### config.mk
export PLATFORM = asap7
export DESIGN_NAME = adder_sequencer
export DESIGN_NICKNAME = d
export VERILOG_FILES = /design/src/rtl/adder_sequencer.sv
export SDC_FILE = /design/constraint.sdc
export NUM_CORES = 1
export LEC_CHECK = 0
export ABC_AREA = 1
export BUFFER_PORTS_ARGS = -buffer_cell BUFx2_ASAP7_75t_R
export CAP_MARGIN = 30
export CORE_ASPECT_RATIO = 1.2
export CORE_MARGIN = 2.5
export CORE_UTILIZATION = 60
export CORNER = BC
export CTS_CLUSTER_SIZE = 24
export DETAILED_ROUTE_END_ITERATION = 7
export PLACE_DENSITY = 0.87
export SLEW_MARGIN = 0
export SYNTH_ARGS = -nofsm -noshare
export SYNTH_HDL_FRONTEND = slang
export SYNTH_SLANG_ARGS = --single-unit
### constraint.sdc
# times in ps, capacitances in fF
create_clock -name clk -period 515 [get_ports clk]
set_input_delay 103 -clock clk [delete_from_list [all_inputs] [get_ports clk]]
set_output_delay 103 -clock clk [all_outputs]
set_load 5 [all_outputs]
### src/rtl/adder_sequencer.sv
// Two-requester 16-bit adder that time-shares an external 4-bit adder slice,
// one nibble per cycle, with round-robin arbitration on contention.
module adder_sequencer (
  input  logic        clk,
  input  logic        rst_n,
  input  logic        req0_valid,
  output logic        req0_ready,
  input  logic [15:0] req0_a,
  input  logic [15:0] req0_b,
  input  logic        req1_valid,
  output logic        req1_ready,
  input  logic [15:0] req1_a,
  input  logic [15:0] req1_b,
  output logic [3:0]  add_a,
  output logic [3:0]  add_b,
  output logic        add_cin,
  input  logic [3:0]  add_sum,
  input  logic        add_cout,
  output logic        res_valid,
  output logic [15:0] res_sum,
  output logic        res_cout,
  output logic        res_id,
  output logic        busy
);
  localparam logic [1:0] IDLE = 2'd0;
  localparam logic [1:0] RUN  = 2'd1;
  localparam logic [1:0] DONE = 2'd2;

  typedef struct packed {
    logic [15:0] a;
    logic [15:0] b;
    logic        id;
  } op_t;

  logic [1:0]  state;
  logic        prio;
  logic [1:0]  nib;
  logic        carry;
  logic [11:0] acc;
  op_t         op;
  logic        gnt1, accept;

  // Readys are gated by rst_n so they drop the instant reset asserts.
  assign gnt1       = req1_valid && (!req0_valid || prio);
  assign req1_ready = rst_n && (state == IDLE) && gnt1;
  assign req0_ready = rst_n && (state == IDLE) && req0_valid && !gnt1;
  assign accept     = req0_ready || req1_ready;
  assign busy       = (state != IDLE);
  assign res_valid  = (state == DONE);

  always_comb begin
    add_a   = 4'd0;
    add_b   = 4'd0;
    add_cin = 1'b0;
    if (state == RUN) begin
      add_a   = op.a[{nib, 2'b00} +: 4];
      add_b   = op.b[{nib, 2'b00} +: 4];
      add_cin = carry;
    end
  end

  always_ff @(posedge clk or negedge rst_n) begin
    if (!rst_n) begin
      state    <= IDLE;
      prio     <= 1'b0;
      nib      <= 2'd0;
      carry    <= 1'b0;
      acc      <= 12'd0;
      op       <= '0;
      res_sum  <= 16'd0;
      res_cout <= 1'b0;
      res_id   <= 1'b0;
    end else begin
      case (state)
        IDLE: if (accept) begin
          op.a  <= req1_ready ? req1_a : req0_a;
          op.b  <= req1_ready ? req1_b : req0_b;
          op.id <= req1_ready;
          nib   <= 2'd0;
          carry <= 1'b0;
          state <= RUN;
        end
        RUN: begin
          carry <= add_cout;
          case (nib)
            2'd0: acc[3:0]  <= add_sum;
            2'd1: acc[7:4]  <= add_sum;
            2'd2: acc[11:8] <= add_sum;
            default: begin
              // Publish only when complete so the result outputs hold between ops.
              res_sum  <= {add_sum, acc};
              res_cout <= add_cout;
              res_id   <= op.id;
            end
          endcase
          if (nib == 2'd3) state <= DONE;
          else             nib   <= nib + 2'd1;
        end
        DONE: begin
          prio  <= ~op.id;
          state <= IDLE;
        end
        default: state <= IDLE;
      endcase
    end
  end
endmodule

### asap7_excerpts/config.mk
# Excerpt of asap7/config.mk
# The design's config.mk overrides what is set with ?=.
export DONT_USE_CELLS          = *x1p*_ASAP7* *xp*_ASAP7*
export DONT_USE_CELLS          += SDF* ICG*
export IO_PLACER_H             ?= M4
export IO_PLACER_V             ?= M5
export MIN_ROUTING_LAYER       ?= M2
export MIN_CLK_ROUTING_LAYER   ?= M4
export MAX_ROUTING_LAYER       ?= M7
### asap7_excerpts/tech.lef
# Excerpt of asap7/lef/asap7_tech_1x_201209.lef
LAYER M2
  TYPE ROUTING ;
  DIRECTION HORIZONTAL ;
  WIDTH 0.018 ;
  PITCH 0.045 0.036 ;
END M2
LAYER M3
  TYPE ROUTING ;
  DIRECTION VERTICAL ;
  PITCH 0.036 ;
  WIDTH 0.018 ;
END M3
LAYER M4
  TYPE ROUTING ;
  DIRECTION HORIZONTAL ;
  PITCH 0.048 ;
  WIDTH 0.024 ;
END M4
LAYER M5
  TYPE ROUTING ;
  DIRECTION VERTICAL ;
  PITCH 0.048 ;
  WIDTH 0.024 ;
END M5
LAYER M6
  TYPE ROUTING ;
  DIRECTION HORIZONTAL ;
  PITCH 0.064 ;
  WIDTH 0.032 ;
END M6
LAYER M7
  TYPE ROUTING ;
  DIRECTION VERTICAL ;
  PITCH 0.064 ;
  WIDTH 0.032 ;
  TYPE ROUTING ;
  DIRECTION VERTICAL ;
END M7
# Excerpt of asap7/lef/asap7sc7p5t_28_R_1x_220121a.lef
SITE asap7sc7p5t
  CLASS CORE ;
  SIZE 0.054 BY 0.270 ;
END asap7sc7p5t
### asap7_excerpts/setRC.tcl
# Excerpt of asap7/setRC.tcl
# kohm/um and fF/um, for estimates until the routed wires are extracted.
set_layer_rc -layer M2 -resistance 4.62311E-02 -capacitance 1.84542E-01
set_layer_rc -layer M3 -resistance 3.63251E-02 -capacitance 1.53955E-01
set_layer_rc -layer M4 -resistance 2.03083E-02 -capacitance 1.89434E-01
set_layer_rc -layer M5 -resistance 1.93005E-02 -capacitance 1.71593E-01
set_layer_rc -layer M6 -resistance 1.18619E-02 -capacitance 1.76146E-01
set_layer_rc -layer M7 -resistance 1.25311E-02 -capacitance 1.47030E-01
set_wire_rc -signal -resistance 3.23151E-02 -capacitance 1.73323E-01
set_wire_rc -clock -resistance 5.13971E-02 -capacitance 1.44549E-01
### asap7_excerpts/cells.lib
/* Excerpt of the cell library that the flow read, with its values unchanged. It holds, for a
   selection of cell families, the type with the most total area after synthesis. It also covers
   part of the worst setup path after synthesis. Delay tables are given for some arcs of that path.
   Further tables are examples, with their first few index points only. Units and nominal
   conditions, the same in each file, are given once. Other cells, attributes and tables are
   omitted. */
/* asap7/lib/NLDM/asap7sc7p5t_OA_RVT_FF_nldm_211120.lib.gz */
library (asap7sc7p5t_OA_RVT_FF_nldm_211120) {
  delay_model : table_lookup;
  capacitive_load_unit (1,ff);
  leakage_power_unit : "1pW";
  time_unit : "1ps";
  voltage_unit : "1V";
  nom_temperature : 0;
  nom_voltage : 0.77;
  operating_conditions (PVT_0P77V_0C) {
    process : 1;
    temperature : 0;
    voltage : 0.77;
  }
  lu_table_template (delay_template_7x7_x1) {
    variable_1 : input_net_transition;
    variable_2 : total_output_net_capacitance;
  }
  cell (OAI21x1_ASAP7_75t_R) {
    area : 0.11664;
    leakage_power () {
      value : 91.5746;
    }
    pin (Y) {
      direction : output;
      function : "(!A1 * !A2) + (!B)";
      max_capacitance : 46.08;
      timing () {
        related_pin : "A2";
        timing_sense : negative_unate;
        timing_type : combinational;
        cell_rise (delay_template_7x7_x1) {
          index_1 ("5, 10, 20, 40, 80, 160, 320");
          index_2 ("0.72, 1.44, 2.88, 5.76, 11.52, 23.04, 46.08");
          values ( \
            "7.62249, 9.5004, 13.1941, 20.5259, 35.1274, 64.3086, 122.646", \
            "8.79694, 10.7015, 14.4116, 21.754, 36.3768, 65.5727, 123.861", \
            "10.6223, 12.7978, 16.8088, 24.1873, 38.8103, 68.0325, 126.366", \
            "13.2696, 15.9262, 20.5735, 28.794, 43.4584, 72.717, 131.206", \
            "17.2274, 20.5181, 26.2519, 36.0986, 52.9224, 82.4706, 140.835", \
            "23.354, 27.4966, 34.5892, 46.7621, 66.4664, 100.974, 160.968", \
            "32.9131, 38.2257, 47.4283, 62.7154, 87.3468, 128.026, 197.173" \
          );
        }
      }
    }
    pin (A1) {
      direction : input;
      capacitance : 1.23921;
      rise_capacitance : 1.23921;
      fall_capacitance : 1.22492;
    }
    pin (A2) {
      direction : input;
      capacitance : 1.07892;
      rise_capacitance : 1.07761;
      fall_capacitance : 1.07892;
    }
    pin (B) {
      direction : input;
      capacitance : 1.37889;
      rise_capacitance : 1.37827;
      fall_capacitance : 1.37889;
    }
  }
}
/* asap7/lib/NLDM/asap7sc7p5t_SIMPLE_RVT_FF_nldm_211120.lib.gz */
library (asap7sc7p5t_SIMPLE_RVT_FF_nldm_250407) {
  lu_table_template (delay_template_7x7) {
    variable_1 : input_net_transition;
    variable_2 : total_output_net_capacitance;
  }
  cell (AND3x1_ASAP7_75t_R) {
    area : 0.08748;
    pin (Y) {
      direction : output;
      function : "(A * B * C)";
      max_capacitance : 46.08;
      timing () {
        related_pin : "C";
        timing_sense : positive_unate;
        timing_type : combinational;
        cell_rise (delay_template_7x7) {
          index_1 ("5, 10, 20, 40, 80, 160, 320");
          index_2 ("0.72, 1.44, 2.88, 5.76, 11.52, 23.04, 46.08");
          values ( \
            "17.1344, 19.7394, 24.1915, 32.1907, 47.435, 77.6336, 137.918", \
            "17.804, 20.4043, 24.8589, 32.8505, 48.1122, 78.3154, 138.603", \
            "19.0026, 21.6116, 26.0782, 34.0846, 49.3432, 79.5548, 139.834", \
            "20.7297, 23.4116, 27.9541, 36.0842, 51.4143, 81.6178, 141.896", \
            "23.4045, 26.1564, 30.7353, 38.9204, 54.353, 84.6764, 144.965", \
            "27.0181, 29.9648, 34.7576, 43.1155, 58.604, 88.9535, 149.403", \
            "31.4445, 34.7351, 39.9432, 48.6956, 64.5387, 95.1238, 155.654" \
          );
        }
      }
    }
    pin (A) {
      direction : input;
      capacitance : 0.653322;
      rise_capacitance : 0.652422;
      fall_capacitance : 0.653322;
    }
    pin (B) {
      direction : input;
      capacitance : 0.612447;
      rise_capacitance : 0.612447;
      fall_capacitance : 0.601276;
    }
    pin (C) {
      direction : input;
      capacitance : 0.645417;
      rise_capacitance : 0.645417;
      fall_capacitance : 0.633478;
    }
  }
  cell (NAND2x1_ASAP7_75t_R) {
    area : 0.08748;
    cell_leakage_power : 73.0228;
    leakage_power () {
      value : 73.0228;
    }
    pin (Y) {
      direction : output;
      function : "(!A) + (!B)";
      max_capacitance : 46.08;
    }
    pin (A) {
      direction : input;
      capacitance : 1.07898;
      rise_capacitance : 1.07898;
      fall_capacitance : 1.04531;
    }
    pin (B) {
      direction : input;
      capacitance : 1.08055;
      rise_capacitance : 1.07894;
      fall_capacitance : 1.08055;
    }
  }
}
/* asap7/lib/NLDM/asap7sc7p5t_SEQ_RVT_FF_nldm_220123.lib */
library (asap7sc7p5t_SEQ_RVT_FF_nldm_220123) {
  power_lut_template (passive_power_template_7x1) {
    variable_1 : input_transition_time;
  }
  cell (DFFASRHQNx1_ASAP7_75t_R) {
    area : 0.37908;
    leakage_power () {
      value : 190.671;
    }
    pin (QN) {
      direction : output;
      function : "IQN";
      max_capacitance : 46.08;
    }
    pin (CLK) {
      direction : input;
      capacitance : 0.503152;
      rise_capacitance : 0.503152;
      fall_capacitance : 0.502958;
      internal_power () {
        when : "(!D * !RESETN * !SETN * !QN)";
        rise_power (passive_power_template_7x1) {
          index_1 ("5, 10, 20");
          values ( \
            "0.3345, 0.32966, 0.324972" \
          );
        }
      }
    }
    pin (D) {
      direction : input;
      capacitance : 0.623429;
      rise_capacitance : 0.623429;
      fall_capacitance : 0.620511;
    }
    pin (RESETN) {
      direction : input;
      capacitance : 0.802909;
      rise_capacitance : 0.802909;
      fall_capacitance : 0.800303;
    }
    pin (SETN) {
      direction : input;
      capacitance : 1.16446;
      rise_capacitance : 1.16211;
      fall_capacitance : 1.16446;
    }
    ff (IQN,IQNN) {
      clear : "!SETN";
      clocked_on : "CLK";
      next_state : "!D";
      preset : "!RESETN";
    }
  }
}
* Yosys cells after proc, flatten, opt, wreduce, memory -nomap -nowiden *
Cells that the tools add are included.

storage, ports and cells
  flip-flop bits (word level) = 69
  input bits = 73
  output and inout port bits = 31
  word-level logic and storage cells = 61

operators by class
  add/sub/neg operators = 1
  eq/ne operators = 8
  shift operators = 2
  mux-type cells = 13
  bitwise operators = 2
  reduce and logical (&&, ||, !) cells = 22

operators with widths
  cell                   number
  $mux W16               2
  $shiftx A16 B5 Y4      2
  $reduce_and A2 Y1      7
  $mux W2                4
  $mux W4                2
  $pmux W2 S2            2
  $eq A2 B2 Y1 const B   3
  $logic_and A1 B1 Y1    5
  $eq A2 B1 Y1 const B   2
  $logic_not A2 Y1       2
  $ne A2 B2 Y1 const B   2
  $reduce_bool A2 Y1     2
  $reduce_and A3 Y1      1
  $reduce_or A3 Y1       1
  $add A2 B1 Y2 const B  1
  $logic_not A1 Y1       2
  $logic_or A1 B1 Y1     2
  $mux W1                2
  $ne A2 B1 Y1 const B   1
  $not A1 Y1             2
  $pmux W1 S2            1

* Longest topological paths before layout *
  depth in word-level cells = 8
  mapped depth = 7
  gate-level depth less buffers = 6

* Least setup slack after synthesis *
No wires, ideal clock.

  kind = in2out
  from = input req0_valid
  to = output req0_ready
  arrival = 203.3 ps
  required time = 412.0 ps
  path slack = 208.7 ps
  stages = 4
  buffers on the path = 1
  cells stage by stage = INVx1 OAI21x1 BUFx2 AND3x1

between the ends
  longest elaborated chain between the ends = 5
  elaborated cells between the ends (all ways) = 6
  those cells by class = 6 x reduce/logical

ends and longest elaborated chain
  element                  RTL line  text
  from (decl)              6         input logic req0_valid,
  $logic_not A1 Y1         44        assign gnt1 = req1_valid && (!req0_valid || prio);
  $logic_or A1 B1 Y1       44
  $logic_and A1 B1 Y1      44
  $logic_not A1 Y1         46        assign req0_ready = rst_n && (state == IDLE) && req0_valid && !gnt1;
  $logic_and A1 B1 Y1 (*)  46
  to (decl)                7         output logic req0_ready,

Mark *: on every way between the ends. The rest lies on a longest branch, timed or not.

* Final worst setup path *
  from = register nib[0]
  to = output add_a[3]

between the ends
  longest elaborated chain between the ends = 2

ends and longest elaborated chain
  element                 RTL line  text
  from (decl)             37        logic [1:0] nib;
  from (signal assigned)  97        else nib <= nib + 2'd1;
  $shiftx A16 B5 Y4       56        add_a = op.a[{nib, 2'b00} +: 4];
  $mux W4                 55        if (state == RUN) begin
  to (decl)               14        output logic [3:0] add_a,

No other way between the ends.

* Cells and area after synthesis, for the excerpt's cell types *
cells by type
  library cell      number  total area (µm²)
  DFFASRHQNx1       69      26.157
  OAI21x1           81      9.448
  NAND2x1           75      6.561
  AND3x1            38      3.324
  other types (17)  243     17.059
  total             506     62.548

* Slew, load and delay along the worst setup path after synthesis *
No wires, ideal clock.

start of the path
  kind = in2out
  input arrival = 103.0 ps

arcs
  library cell  arc      edges         input transition (ps)  load (fF)  arc delay (ps)
  INVx1         A to Y   rise to fall  0.0                    2.32       6.8
  OAI21x1       A2 to Y  fall to rise  12.0                   7.16       25.8
  BUFx2         A to Y   rise to rise  46.7                   10.34      34.4
  AND3x1        C to Y   rise to rise  34.0                   5.00       33.4

at the end point
  arrival = 203.3 ps
  required time = 412.0 ps
  path slack = 208.7 ps

==> flow_metrics.tcl <==
set metrics [dict create \
    use_m3_pct 15.6 \
    h-tree-depth 3 \
    wl_mm 1.40 \
    first_iter_violations 104 \
    fin_crit_sh_pct 71.0 \
    rows 40 \
    ios 104 \
    peakVddDrop_uv 5160 \
    nets 740 \
    ys_top_cells_by_area "DFFASRHQNx1, OAI21x1, NAND2x1" \
    groute.layer.m2.usage_pct 13.1 \
    finalCriticalPeriod_ps 366 \
    drv_slew 0 \
    fin_cells 752 \
    critical_path.endpoint_type "output pin" \
    syn_avg_cell_area_sq_um 0.124 \
    clockBufferDepth 2 \
    cts.sinks 69 \
    worst_slew_pin_slew_ps 131 \
    dieArea_sq_um 232 \
    wl_m3_um 710 \
    start_util_pct 62.7 \
    path_clk_slew_ps 16 \
    yosys_register_bits 69 \
    arrival_ps 263 \
    core_sq_um 99.7 \
    yosysSeqAreaShare_pct 41.8 \
    ys_warn_count 1 \
    cp_data_required_time_ps 412 \
    grtUsageTotal_pct 7.44 \
    hold_violations 0 \
    max_clock_freq_mhz 2730 \
    postCtsResizedCells 0 \
    wl_m2_um 418 \
    route.detailed.drc 0 \
    dp.cells 736 \
    synth_top_area_cell "DFFASRHQNx1" \
    powerDensity_nw_per_um2 15900 \
    grt_pass1_vias 4584 \
    first_pass_iters 3 \
    synth.distinct_cells 21 \
    netlist_area_sq_um 62.5 \
    grt_max_degree 45 \
    gr-total-overflow 0 \
    clk_latency_ps 46 \
    syn_inst 506 \
    numCtsBuffers 9 \
    maxCapViolCount 0 \
    setup-violations-final 0 \
    grt_pass1_wl_mm 2.24 \
    io_buffers 103 \
    skew_ps 2.67 \
    m4WireLength_um 178 \
    setup.worst_path.start_class "flop" \
    hold_path.class "flop to flop" \
    use_m4_pct 4.59 \
    place.gp.congestion 0.551 \
    hold_buffers 0 \
    dpl.hpwl_mm 1.13 \
    wl_per_cell_um 1.86 \
    die_h_um 16.2 \
    num_vias 4567 \
    fp.dieW_um 14.3 \
    area_delta_synth_final_pct 20.9 \
    critical_path_class "flop to output pin" \
    worstPathMaxFanout 14 \
    tns_ps 0 \
    antenna-diode-count 0 \
    ant_nets 0 \
    max_slew_margin_pct 59.1 \
    cts_setup_buffers 0 \
    leakage_nw 33.5 \
    rsz0062_at_grt "no" \
    cts_tree "built" \
    synth_top_area_share_pct 41.8 \
    layout-drive-gt1-share_pct 21.9 \
    status "completed" \
    grt.busiest_layer "M3" \
    drt-vias-per-instance 6.07 \
    root_buffer "BUFx4" \
]
[worst max-delay path, stage by stage (launching register included)]
cell and delay (ps):
DFFASRHQNx1 90, INVx1 49, OA21x2 28, OAI21x1 9, AOI21x1 12, BUFx2 24
[sequential cells by signal, indices dropped and copies added (netlist names)]
name	cells
res_id	1
res_sum	16
res_cout	1
state	2
prio	1
acc	12
op	33
nib	2
carry	1
[cell usage in the layout, fill, tap and decap left out, drive strengths merged]
cell type,n
OR4,1
AOI21,10
NAND2,76
DFFASRHQN,69
AO21,26
NOR2,26
BUF,124
AND2,2
OA21,12
AOI22,8
OAI22,1
AND3,38
OAI21,81
NAND3,1
TIEHI,69
INV,128
[cell usage after synthesis]
cell type and instances:
INVx1 123, OAI21x1 81, NAND2x1 75, DFFASRHQNx1 69
AND3x1 38, AO21x1 26, NOR2x1 24, BUFx2 19
OA21x2 12, AOI21x1 10, AOI22x1 8, BUFx3 7
BUFx6f 3, AND2x2 2, INVx2 2, NOR2x2 2
NAND2x2 1, NAND3x2 1, OAI22x1 1, OR4x1 1
TIEHIx1 1
[final timing paths]
kind                            endpoint  slack, ps     start  cells past startpoint
worst max register to register    op[12]        227  state[0]                      6
min in group asynchronous         acc[9]         81     rst_n                      2
max in group asynchronous         op[28]        383     rst_n                      3
worst max-delay path            add_a[3]        149    nib[0]                      5
worst min-delay path             acc[11]         40   acc[11]                      1
worst min register to register   acc[11]         40   acc[11]                      1
[per-stage QoR]
stage                     hold slack [ps]  power, W  setup WS [ps]  utilization, %  instance area (sq um)
after global routing                 40.6   0.00125            139            75.8                   75.6
after floorplan                      38.2  0.000965            209               -                   65.5
after CTS                            40.0   0.00121            151            75.8                   75.6
final                                40.0   0.00120            149            75.8                   75.6
after global placement               39.1   0.00106            163            73.7                   73.5
after detailed placement             39.6   0.00107            187            74.2                   74.0
[kinds of logic (layout without fill, tap and decap cells)]
group | count (synthesis) | count (layout) | synth area share [%]
DFF | 69 | 69 | 41.8
buffers and inverters | 154 | 252 | 12.7
other | 1 | 69 | 0.0699
and+or+nand+nor | 144 | 144 | 20.8
AOI/OAI and AO/OA | 138 | 138 | 24.7
[power by group]
group	total (W)	switching [W]	internal, W
logic	0.000662	0.000425	0.000237
registers	0.000404	0.0000644	0.000340
clock network	0.000138	0.0000715	0.0000670
[metal layers]
metal | up-vias | share of wire, %
M7 | - | 0
M6 | 0 | 0
M5 | 0 | 6.5
M4 | 58 | 13
M3 | 259 | 51
M2 | 2444 | 30
M1 | 1806 | -
[area by class of cell]
cell class / count / area [sq um]
clock inverter: 3 / 0.233
fill: 542 / 24.1
clock buffer: 13 / 1.41
timing repair buffer: 111 / 8.56
tie: 69 / 3.02
tap: 80 / 2.33
multi-input combinational: 282 / 28.4
sequential: 69 / 26.2
inverter: 125 / 5.50
Note: power is estimated with default switching activity, not from simulation.
